==> src/rtl/tbuf_arb_pkg.sv <==
// Shared types and constants for the tristate bus arbiter.
package tbuf_arb_pkg;

  typedef enum logic [1:0] {
    IDLE  = 2'd0,
    GRANT = 2'd1,
    TURN  = 2'd2
  } state_t;

  localparam int TURN_W  = 3;
  localparam int OWNER_W = 3;

  // Next round-robin start index after idx, wrapping at n.
  function automatic int rr_next(input int idx, input int n);
    if (idx >= n - 1) begin
      return 0;
    end else begin
      return idx + 1;
    end
  endfunction

endpackage

==> src/rtl/tbuf_bus_arbiter_rr_pick.sv <==
// Combinational round-robin picker: first set request at or after ptr,
// found by a priority encode over the request vector doubled and masked below ptr.
module rr_pick #(
  parameter int N_REQ = 4,
  parameter int PTR_W = 2
) (
  input  logic [N_REQ-1:0] req,
  input  logic [PTR_W-1:0] ptr,
  output logic [N_REQ-1:0] one_hot,
  output logic [PTR_W-1:0] index,
  output logic             any
);

  logic [2*N_REQ-1:0] masked;
  logic               found;

  // Mask the low copy below ptr, then take the lowest set bit of the doubled vector.
  always_comb begin
    masked  = {req, req};
    found   = 1'b0;
    index   = {PTR_W{1'b0}};
    one_hot = {N_REQ{1'b0}};
    for (int i = 0; i < N_REQ; i++) begin
      if (i < int'(ptr)) begin
        masked[i] = 1'b0;
      end else begin
        masked[i] = req[i];
      end
    end
    for (int i = 0; i < 2 * N_REQ; i++) begin
      if (!found && masked[i]) begin
        found = 1'b1;
        index = PTR_W'(i % N_REQ);
      end else begin
        found = found;
      end
    end
    any = found;
    if (found) begin
      one_hot[index] = 1'b1;
    end else begin
      one_hot = {N_REQ{1'b0}};
    end
  end

endmodule

==> src/rtl/tbuf_bus_arbiter.sv <==
// Round-robin owner arbiter for a shared tristate net with a forced
// all-off turnaround between owners and a bounded hold time under contention.
module tbuf_bus_arbiter
  import tbuf_arb_pkg::*;
#(
  parameter int N_REQ      = 4,
  parameter int TURNAROUND = 1,
  parameter int MAX_HOLD   = 8
) (
  input  logic             clk,
  input  logic             rst,
  input  logic [N_REQ-1:0] req,
  output logic [N_REQ-1:0] gnt,
  output logic [N_REQ-1:0] oen_n,
  output logic [2:0]       owner,
  output logic             busy,
  output logic             preempt
);

  localparam int PTR_W  = $clog2(N_REQ);
  localparam int HOLD_W = $clog2(MAX_HOLD);

  state_t              state;
  logic [PTR_W-1:0]    rr_ptr;
  logic [HOLD_W-1:0]   hold_cnt;
  logic [TURN_W-1:0]   turn_cnt;

  logic [N_REQ-1:0]    pick_one_hot;
  logic [PTR_W-1:0]    pick_index;
  logic                pick_any;

  logic [PTR_W-1:0]    owner_idx;
  logic                owner_req;
  logic                contender;
  logic                hold_at_max;
  logic                turn_done;
  logic [PTR_W-1:0]    next_ptr;

  rr_pick #(
    .N_REQ (N_REQ),
    .PTR_W (PTR_W)
  ) u_pick (
    .req     (req),
    .ptr     (rr_ptr),
    .one_hot (pick_one_hot),
    .index   (pick_index),
    .any     (pick_any)
  );

  // Release conditions and rotation pointer derived from the current owner.
  always_comb begin
    owner_idx   = owner[PTR_W-1:0];
    owner_req   = req[owner_idx];
    contender   = |(req & ~gnt);
    hold_at_max = (hold_cnt == HOLD_W'(MAX_HOLD - 1));
    turn_done   = (turn_cnt == TURN_W'(TURNAROUND - 1));
    next_ptr    = PTR_W'(rr_next(int'(owner_idx), N_REQ));
  end

  // Arbiter FSM; gnt and oen_n are driven only from these flops.
  always_ff @(posedge clk) begin
    if (rst) begin
      state    <= IDLE;
      gnt      <= {N_REQ{1'b0}};
      oen_n    <= {N_REQ{1'b1}};
      owner    <= 3'd0;
      busy     <= 1'b0;
      preempt  <= 1'b0;
      rr_ptr   <= {PTR_W{1'b0}};
      hold_cnt <= {HOLD_W{1'b0}};
      turn_cnt <= {TURN_W{1'b0}};
    end else begin
      preempt <= 1'b0;
      case (state)
        IDLE: begin
          if (pick_any) begin
            state    <= GRANT;
            gnt      <= pick_one_hot;
            oen_n    <= ~pick_one_hot;
            owner    <= OWNER_W'(pick_index);
            busy     <= 1'b1;
            hold_cnt <= {HOLD_W{1'b0}};
          end else begin
            state <= IDLE;
          end
        end
        GRANT: begin
          // A voluntary drop wins over a coincident hold-limit preempt.
          if (!owner_req || (hold_at_max && contender)) begin
            state    <= TURN;
            gnt      <= {N_REQ{1'b0}};
            oen_n    <= {N_REQ{1'b1}};
            busy     <= 1'b0;
            preempt  <= owner_req;
            rr_ptr   <= next_ptr;
            turn_cnt <= {TURN_W{1'b0}};
          end else if (!hold_at_max) begin
            hold_cnt <= hold_cnt + HOLD_W'(1);
          end else begin
            hold_cnt <= hold_cnt;
          end
        end
        TURN: begin
          if (turn_done) begin
            if (pick_any) begin
              state    <= GRANT;
              gnt      <= pick_one_hot;
              oen_n    <= ~pick_one_hot;
              owner    <= OWNER_W'(pick_index);
              busy     <= 1'b1;
              hold_cnt <= {HOLD_W{1'b0}};
            end else begin
              state <= IDLE;
            end
          end else begin
            turn_cnt <= turn_cnt + TURN_W'(1);
          end
        end
        default: begin
          state <= IDLE;
          gnt   <= {N_REQ{1'b0}};
          oen_n <= {N_REQ{1'b1}};
          busy  <= 1'b0;
        end
      endcase
    end
  end

endmodule

==> config.mk <==
export PLATFORM = asap7
export DESIGN_NAME = tbuf_bus_arbiter
export DESIGN_NICKNAME = d
export VERILOG_FILES = /design/src/rtl/tbuf_arb_pkg.sv /design/src/rtl/tbuf_bus_arbiter_rr_pick.sv /design/src/rtl/tbuf_bus_arbiter.sv
export SDC_FILE = /design/constraint.sdc
export NUM_CORES = 1
export LEC_CHECK = 0
export BUFFER_PORTS_ARGS = -buffer_cell BUFx2_ASAP7_75t_R
export CORE_ASPECT_RATIO = 0.75
export CORE_MARGIN = 3
export CORE_UTILIZATION = 55
export CORNER = TC
export DETAILED_ROUTE_END_ITERATION = 12
export GPL_ROUTABILITY_DRIVEN = 0
export PLACE_DENSITY = 0.78
export SLEW_MARGIN = 25
export SYNTH_ARGS = -nofsm -noshare
export SYNTH_HDL_FRONTEND = slang
export SYNTH_SLANG_ARGS = --single-unit
==> constraint.sdc <==
# times in ps, capacitances in fF
create_clock -name clk -period 340 [get_ports clk]
set_input_delay 34 -clock clk [delete_from_list [all_inputs] [get_ports clk]]
set_output_delay 34 -clock clk [all_outputs]
set_load 2 [all_outputs]
* Yosys cells after proc, flatten, opt, wreduce, memory -nomap -nowiden
Index checks and enable logic that the tools add are counted.
** Storage, ports and cells
- Logic and storage cells :: 113
- Register bits :: 23
- Input bits :: 6
- Output and inout port bits :: 13
** Operators by class
- $add $sub $neg :: 3
- Multiplexer cells :: 51
- Bitwise logic cells :: 5
- Reductions and logical operators :: 30
- Order comparisons :: 7
- Equal/unequal tests :: 8
** Operators by type and width (number)
- 4-bit two-way mux :: 7
- 3-bit two-way mux :: 8
- 4-bit one-hot mux with 3 select lines :: 2
- 1-bit two-way mux :: 18
- 2-bit two-way mux :: 9
- 3-bit one-hot mux with 2 select lines :: 2
- 2-bit != test, second input constant :: 5
- 1-bit logical AND :: 9
- 3-bit one-hot mux with 3 select lines :: 1
- 1-bit zero test :: 8
- 4-bit inverter :: 2
- 3-bit by 1-bit adder with 3-bit output, second input constant :: 2
- 2-bit by 3-bit < comparator with 1-bit output, second input constant :: 2
- 2-bit one-hot mux with 3 select lines :: 1
- 2-bit AND reduction :: 3
- 4-bit bitwise AND :: 1
- 1-bit by 2-bit < comparator with 1-bit output, first input constant :: 2
- 4-bit AND reduction :: 1
- 2-bit nonzero test :: 2
- 4-bit OR reduction :: 1
- 3-bit == test, second input constant :: 1
- 3-bit zero test :: 1
- 1-bit one-hot mux with 3 select lines :: 1
- 3-bit AND reduction :: 1
- 13 further kinds :: 14

* Depth between registers and ports, before layout
Gate-level depths: netlist (run 1).
- Word-level depth :: 33
- Mapped depth :: 6
- Gate-level depth less buffers :: 5

* Hierarchy
A second synthesis (run 1) with hierarchy kept.
** Unflattened totals
- Cell total of the unflattened synthesis :: 163
- Area, all modules :: 20.004 µm²
** Modules (own cells, without submodules)
- tbuf_bus_arbiter :: sequential area each 6.415 µm², area an instance 16.723 µm², cells each 132, instances 1
- rr_pick :: sequential area each 0.000 µm², area an instance 3.280 µm², cells each 31, instances 1

* Worst setup path before layout (run 1)
No wires, ideal clock.
- Path type :: reg2reg
- From :: register state[0]
- To :: register hold_cnt[0]
- Library setup time :: 20.0 ps
- Clock period less this slack :: 236.8 ps
- Path buffers :: 0
- Path slack :: 103.2 ps
- Stages on the path, launching flop included :: 6
- Data required time :: 320.0 ps
- Data arrival time :: 216.8 ps
- Cell sequence :: DFFHQNx1 INVx2 NAND2x1 AO31x2 AND5x1 AO21x1
** Between the ends
- Cells in the longest elaborated chain, start to end :: 3
- Elaborated cells between the ends (all ways) :: 9
- Classes of those cells :: eq/ne: 5; mux: 1; reduce/logical: 3
** Ends and longest elaborated chain
- start, declared :: line tbuf_bus_arbiter.sv:23 : state_t state;
- start signal, assigned :: line tbuf_bus_arbiter.sv:63 : state <= IDLE;
- start signal, assigned :: line tbuf_bus_arbiter.sv:77 : state <= GRANT;
- start signal, assigned :: line tbuf_bus_arbiter.sv:84 : state <= IDLE;
- 2-bit by 1-bit == test with 1-bit output (tied with other cells) :: line tbuf_bus_arbiter.sv:74 : case (state)
- 2-bit != test (no source line) or 3-bit nonzero test (tied branches)
- 4-bit AND reduction (no source line)
- end signal, assigned :: line tbuf_bus_arbiter.sv:70 : hold_cnt <= {HOLD_W{1'b0}};
- end signal, assigned :: line tbuf_bus_arbiter.sv:82 : hold_cnt <= {HOLD_W{1'b0}};
- end signal, assigned :: line tbuf_bus_arbiter.sv:98 : hold_cnt <= hold_cnt + HOLD_W'(1);
- end, declared :: line tbuf_bus_arbiter.sv:25 : logic [HOLD_W-1:0] hold_cnt;
Several ways; a longest one is shown, not always the timed one.
A chain may end at the register's enable or synchronous reset.

* Worst setup path after layout (run 1)
Ends and elaborated chain as after synthesis.

==> reports/metrics.cfg, run 1 <==
[synth]
syn_area_um2 = 18.2
ys_warn_count = 1
postSynthCellCount = 141
synth-main-ff-cell = DFFHQNx1
ys_ff_latch = 22
yosysSeqAreaShare = 0.353
syn-num-nets = 147
ys_types = 39
postSynthAreaPerCell_um2 = 0.129
synthArstFlopShare = 0

[power_and_ir_drop]
p_int_uw = 120
p_leak_uw = 0.0168
p_comb_frac = 0.293
power_frac_clock = 0.191
p_seq_frac = 0.517
switching_share = 0.330
p_sw_uw = 59.0
p_per_area_nw_per_um2 = 8820
peakVddDrop_v = 0.00271

[final_layout]
fin_cells = 191
mostFrequentLayoutCells = DFFHQNx1 (22), INVx1 (21), BUFx2 (20)
num_antenna_cells = 0
layout_commonest_cell = DFFHQNx1
layout-drive-gt1-share = 0.401
finalNetCount = 164
area_growth_syn_to_layout_pct = 11.5

[timing]
worst_pin_slew_ps = 77.1
setup_tns_ps = 0
fmax_mhz = 3890
finalHoldViolations = 0
fin_worst_skew_ps = 5.04
setup_viol = 0
whs_ps = 11.7
maxSlewViolCount = 0
rsz0062_at_grt = no
min_period_over_period = 0.756
fin_crit_ps = 257
slew_headroom = 0.759

[global_route]
grt_max_degree = 14
grt_pass1_vias = 1263
track_usage = 0.0324
grt_overflow_total = 0
grt_first_pass_wirelength_um = 601

[route]
drc = 0
ant_nets = 0
route.m3.wl_um = 171
wire_per_inst_um = 1.96
routed_wl_um = 375
num_vias = 1321
m4RoutedLength_um = 52
viasPerCell = 6.92
dr.pass1.iters = 2
drt-initial-drc-count = 69
wl_m2_um = 137

[placed_design]
dpl.hpwl_um = 298
numPlacedInstances = 187
io_buffers = 17

[outcome]
status = completed

[die]
core_area_um2 = 30.2
start_util = 0.601
std_cell_rows = 17
dieArea_um2 = 139
ios = 19
chipHeight_um = 11.0
die_w_um = 12.6

[clock_tree]
clk_path_buf_depth = 2
clk_latency_ps = 49
path_clk_slew_ps = 39
cts_sinks = 22
cts_resized = 0
cts_root_buf = BUFx2
cts_buffers = 3
cts.htree.levels = 1
hold_buffers = 0
tritoncts = built
post-cts-setup-buffers = 0

[critical_path]
criticalPathCategory = flip-flop to flip-flop
reg2reg_to = hold_cnt[0]
r2r-start = state[0]
endpoint_kind = flip-flop
r2r_slack_ps = 83
cp.arrival_ps = 294
start_kind = flip-flop
critPathRequiredTime_ps = 377
crit_path_max_fanout = 9
r2r_cells = 5
startpoint = state[0]

[worst_hold_path]
holdPathStages = 2
holdPathEnd = state[0]
hp-class = input pin to flip-flop
min_from = rst

[job]
maxCapViolations = 0

## worst max-delay path by stage
| stage | slack, ps | depth (start not counted) | to |
|---|---|---|---|
| after floorplan | 103 | 5 | hold_cnt[0] |
| after global placement | 91 | 5 | hold_cnt[0] |
| after detailed placement | 88 | 5 | hold_cnt[0] |
| after CTS | 84 | 5 | hold_cnt[0] |
| after global routing | 78 | 5 | hold_cnt[0] |
| final | 83 | 5 | hold_cnt[0] |
## metal layers
layer	global-route usage	up-vias	part of all wire
M4	0.0253	10	0.14
M7	0	-	0
M3	0.0592	92	0.46
M6	0	0	0
M1	-	525	-
M5	0.00695	0	0.035
M2	0.0671	694	0.37
## metrics by stage
stage | power (uW) | setup slack [ps] | area (um^2) | utilization
after global placement | 147 | 91.0 | 20.0 | 0.661
after global routing | 185 | 77.6 | 20.3 | 0.671
after detailed placement | 148 | 88.3 | 20.0 | 0.661
final | 179 | 82.9 | 20.3 | 0.671
after CTS | 180 | 84.1 | 20.3 | 0.671
after floorplan | 138 | 103 | 18.2 | -
## worst max-delay path, stage by stage (launching register included)
cell      delay [ps]
DFFHQNx1          83
INVx2             24
NAND2x1           28
AO31x2            46
AND5x1            45
AO21x1            18
## power by group through the flow
stage               Combinational [uW]  Sequential (uW)  Clock (uW)
floorplan                         43.4             94.2           0
global placement                  51.5             95.7           0
detailed placement                52.1             96.0           0
CTS                               52.4             92.4        35.0
global route                      55.0             92.9        36.8
finish                            52.3             92.4        34.2
## flip-flops by register name (all words and copies together), names as in the netlist
signal	flops
rr_ptr	2
hold_cnt	3
busy	1
state	2
oen_n	4
owner	2
preempt	1
gnt	4
turn_cnt	3
## cells by family after synthesis
family | after synthesis | share of synthesized area
AND/OR/NAND/NOR | 39 | 0.222
flip-flops | 22 | 0.353
other | 1 | 0.00241
AO/OA/AOI/OAI | 48 | 0.321
XOR/XNOR | 2 | 0.0176
buffers and inverters | 29 | 0.0842
## area by class of cell
type	count	area (um^2)
flip-flops and latches	22	6.42
fillers	172	9.96
multi-input cells	89	10.2
inverters	24	1.11
clock inverters	1	0.0729
repair buffers	17	1.24
clock buffers	3	0.219
well taps	34	0.991
tie cells	1	0.0437
## cell usage after synthesis, drive strengths merged (2+ instances only)
master	n	area, um^2
AND2	11	1.02
AND3	2	0.175
AND5	3	0.350
AO21	11	0.977
AO211	2	0.467
AO32	3	0.350
AOI21	4	0.467
AOI211	2	0.350
AOI22	2	0.292
BUF	5	0.423
DFFHQN	22	6.42
INV	24	1.11
NAND2	7	0.671
NAND3	2	0.452
NOR2	5	0.437
OA21	9	0.919
OA211	8	0.933
OAI21	3	0.350
OR4	5	0.525
Note: power is estimated with default switching activity, not from simulation.
==> inputs of run 2 (changes only) <==
Settings changed: CORE_UTILIZATION 55 to 51, PLACE_DENSITY 0.78 to 0.76.
Clock period 340 ps to 210 ps, I/O delays scaled along.
==> run 2 against run 1 <==
Net effect:
- the run now ends with negative setup slack unresolved
- non-clock buffer count rose by 37
- critical path depth did not move
- clock power up 80%
- critical endpoint is now gnt[1]
- highest routed layer unchanged
==> reports/metrics.cfg, run 2 (synthesis gave the netlist of run 1 again) <==
[route]
wire_per_inst_um = 1.74
num_vias = 1475
dr.pass1.iters = 2
routed_wl_um = 400
drt-initial-drc-count = 22
viasPerCell = 6.41
drc = 0
ant_nets = 0

[timing]
fin_crit_ps = 238
slew_headroom = 0.812
finalWorstSetupSlack_ps = -28.2
setup_viol = 19
rsz0062_at_grt = yes
maxSlewViolCount = 0
worst_pin_slew_ps = 60.3
finalHoldViolations = 0
min_period_over_period = 1.13
fmax_mhz = 4200
setup_tns_ps = -396
whs_ps = 7.92
fin_worst_skew_ps = 5.28

[clock_tree]
cts_sinks = 22
cts.htree.levels = 1
cts_root_buf = BUFx2
clk_path_buf_depth = 2
cts_buffers = 3
tritoncts = built
hold_buffers = 0
clk_latency_ps = 49
path_clk_slew_ps = 39

[global_route]
grt-busiest-layer = M2
grt_max_degree = 13
grt_first_pass_wirelength_um = 632
grt_overflow_total = 0
track_usage = 0.0331
grt_pass1_vias = 1373
m4_usage = 0.0248
grt_util_m2 = 0.0667
use_m3 = 0.0634

[critical_path]
criticalPathCategory = flip-flop to flip-flop
crit_family = simple AND/OR/NAND/NOR gates
endpoint_kind = flip-flop
crit_path_top_delay_cell = DFFHQNx1
start_kind = flip-flop
crit_chain = AND2x2 -> OA21x2 -> AO221x1 -> OR4x1 -> OAI21x1
cp_slowest_stage_delay_ps = 73
path_buf_inv = 0
r2r_cells = 5
crit_path_max_fanout = 5
critical_path_depth = 5
cp.arrival_ps = 273
critPathRequiredTime_ps = 245

[die]
start_util = 0.545
chipHeight_um = 11.2
std_cell_rows = 18
ios = 19
die_w_um = 12.9
core_area_um2 = 33.3
dieArea_um2 = 144

[final_layout]
finalNetCount = 201
layout_commonest_cell = BUFx3
largestRegisters = gnt (4), oen_n (4)
layout-drive-gt1-share = 0.531
num_antenna_cells = 0
area_growth_syn_to_layout_pct = 33.2
mostFrequentLayoutCells = BUFx3 (34), DFFHQNx1 (22), INVx1 (21)

[power_and_ir_drop]
p_per_area_nw_per_um2 = 13600
peakVddDrop_v = 0.00368
p_total_uw = 329
p_leak_uw = 0.0235

[worst_hold_path]
hp-class = input pin to flip-flop
holdPathStages = 3

[job]
maxCapViolations = 0

[placed_design]
io_buffers = 17
dpl.hpwl_um = 332

[outcome]
violations = negative setup slack
status = finished, violations left

==> run 2: metrics by stage <==
step	cells	worst slack, ps	utilization	area [um^2]
after floorplan	141	-24.2	-	18.3
after global placement	223	-21.4	0.696	23.2
after detailed placement	223	-27.3	0.696	23.2
after CTS	228	-28.9	0.717	23.9
after global routing	230	-31.0	0.727	24.2
final	230	-28.2	0.727	24.2
==> run 2: metal layers <==
layer	share of wire	wire length, um	up-vias
M7	0	0	-
M6	0	0	0
M5	0.035	14	0
M4	0.14	57	10
M3	0.46	185	88
M2	0.36	142	778
M1	-	-	599
==> run 2: path summary, 6_finish.rpt <==
| kind | start | end | slack (ps) |
|---|---|---|---|
| min | rst | state[0] | 8 |
| max | rr_ptr[1] | gnt[1] | -28 |
| min reg2reg | oen_n[2] | oen_n[2] | 54 |
| max reg2reg | rr_ptr[1] | gnt[1] | -28 |
==> run 2: worst register-to-register path: stages, from the launching register on <==
cell	delay, ps
DFFHQNx1	73
AND2x2	31
OA21x2	26
AO221x1	37
OR4x1	46
OAI21x1	12
==> run 2: final cells by class <==
class	instances	area, um^2
Inverter	24	1.11
Multi-Input combinational cell	89	10.5
Fill cell	170	9.11
Sequential cell	22	6.42
Timing Repair Buffer	54	4.72
Tie cell	1	0.0437
Tap cell	36	1.05
Clock buffer	4	0.335
==> run 2: power breakdown <==
group          switching, uW  internal [uW]  leakage [uW]
clock network           38.3           23.5      0.000341
registers               7.17            138       0.00487
logic                   57.4           65.3        0.0182
total                    103            226        0.0235
==> run 2: repair_timing <==
item | CTS | global route
pin swaps | 10 | 8
setup buffers | 1 | 3
resized for setup | 3 | 3
setup endpoints to repair | 17 | 20
==> inputs of run 3 (changes only) <==
Settings changed: RECOVER_POWER set to 100, SKIP_CTS_REPAIR_TIMING set to 1.
==> run 3 against run 2 <==
Net effect:
- the flow still finishes with violations (negative setup slack)
- cell area fell by 0.42%
- non-clock buffer count rose by 2
- critical endpoint unchanged
- largest power group unchanged
- via count rose by 0.47%
- worst hold slack improved by 0.21 ps
==> reports/metrics.cfg, run 3 (synthesis gave the netlist of run 1 again) <==
[die]
start_util = 0.545
dieArea_um2 = 144
core_area_um2 = 33.3
ios = 19
chipHeight_um = 11.2
std_cell_rows = 18
die_w_um = 12.9

[final_layout]
num_antenna_cells = 0
finalNetCount = 203
nFillCells = 170
largestRegisters = gnt (4), oen_n (4)
layout-drive-gt1-share = 0.531
layout_commonest_cell = BUFx3
area_growth_syn_to_layout_pct = 32.6
mostFrequentLayoutCells = BUFx3 (34), DFFHQNx1 (22), BUFx2 (22)

[power_and_ir_drop]
switching_share = 0.312
p_int_uw = 227
power_frac_clock = 0.188
p_seq_frac = 0.439
p_leak_uw = 0.0234
p_sw_uw = 103
p_comb_frac = 0.372
p_per_area_nw_per_um2 = 13700
p_total_uw = 329
peakVddDrop_v = 0.00362

[timing]
setup_viol = 19
maxSlewViolCount = 0
fmax_mhz = 4210
setup_tns_ps = -393
finalHoldViolations = 0
finalWorstSetupSlack_ps = -27.6
min_period_over_period = 1.13
slew_headroom = 0.826
worst_pin_slew_ps = 55.8
fin_worst_skew_ps = 5.25
rsz0062_at_grt = yes
fin_crit_ps = 238

[outcome]
violations = negative setup slack
status = finished, violations left

[clock_tree]
path_clk_slew_ps = 39
clk_path_buf_depth = 2
cts.htree.levels = 1
clk_latency_ps = 49
tritoncts = built
cts_buffers = 3
cts_root_buf = BUFx2
cts_sinks = 22

[critical_path]
criticalPathCategory = flip-flop to flip-flop
start_kind = flip-flop
crit_path_max_fanout = 6
cp.arrival_ps = 272
critPathRequiredTime_ps = 245
endpoint_kind = flip-flop

[global_route]
track_usage = 0.0330
grt_first_pass_wirelength_um = 625
grt_overflow_total = 0
grt_max_degree = 13
grt_pass1_vias = 1383

[job]
maxCapViolations = 0

[placed_design]
dpl.hpwl_um = 332
io_buffers = 17

[route]
m4RoutedLength_um = 56
viasPerCell = 6.39
drc = 0
wire_per_inst_um = 1.72
dr.pass1.iters = 2
route.m3.wl_um = 183
wl_m2_um = 143
routed_wl_um = 398
drt-initial-drc-count = 20
num_vias = 1482
ant_nets = 0

[worst_hold_path]
hp-class = input pin to flip-flop

run 3: power groups by stage:
stage	combinational [uW]	sequential (uW)	clock, uW
2_1_floorplan	71.2	153	0
3_3_place_gp	113	150	0
3_5_place_dp	115	150	0
4_1_cts	115	145	61.7
5_1_grt	128	145	64.7
6_report	123	145	62.0
run 3: area by class of cell:
cell class | count | area, um^2 | area share
Tie cell | 1 | 0.0437 | 0.00181
Clock buffer | 4 | 0.335 | 0.0139
Sequential cell | 22 | 6.42 | 0.266
Multi-Input combinational cell | 89 | 10.4 | 0.430
Timing Repair Buffer | 56 | 4.80 | 0.199
Tap cell | 36 | 1.05 | 0.0435
Inverter | 24 | 1.11 | 0.0459
run 3: final timing paths:
path | start | end | slack, ps | cells past startpoint
worst max-delay path | owner[0] | gnt[1] | -28 | 5
worst min-delay path | rst | state[0] | 8 | 3
worst max register to register | owner[0] | gnt[1] | -28 | 5
worst min register to register | oen_n[2] | oen_n[2] | 54 | 1
run 3: per-stage QoR:
step	instance area, um^2	setup WS (ps)	hold slack, ps	cells	util
after floorplan	18.3	-24.2	37.9	141	-
after global placement	23.2	-21.4	53.2	223	0.696
after detailed placement	23.2	-27.3	55.7	223	0.696
after CTS	23.5	-31.6	7.42	227	0.706
after global routing	24.1	-31.1	8.86	232	0.724
final	24.1	-27.6	8.13	232	0.724
run 3: worst max-delay path: stages (launching register included):
cell      delay [ps]
DFFHQNx1          75
AND2x2            29
AOI211x1          11
OR4x2             52
AO21x2            38
OAI21x1           17
run 3: routing by layer:
| metal | vias up | GRT usage | part of all wire |
|---|---|---|---|
| M1 | 603 | - | - |
| M3 | 91 | 0.0630 | 0.46 |
| M4 | 14 | 0.0248 | 0.14 |
| M7 | - | 0 | 0 |
| M2 | 774 | 0.0658 | 0.36 |
| M6 | 0 | 0 | 0 |
| M5 | 0 | 0.00735 | 0.038 |
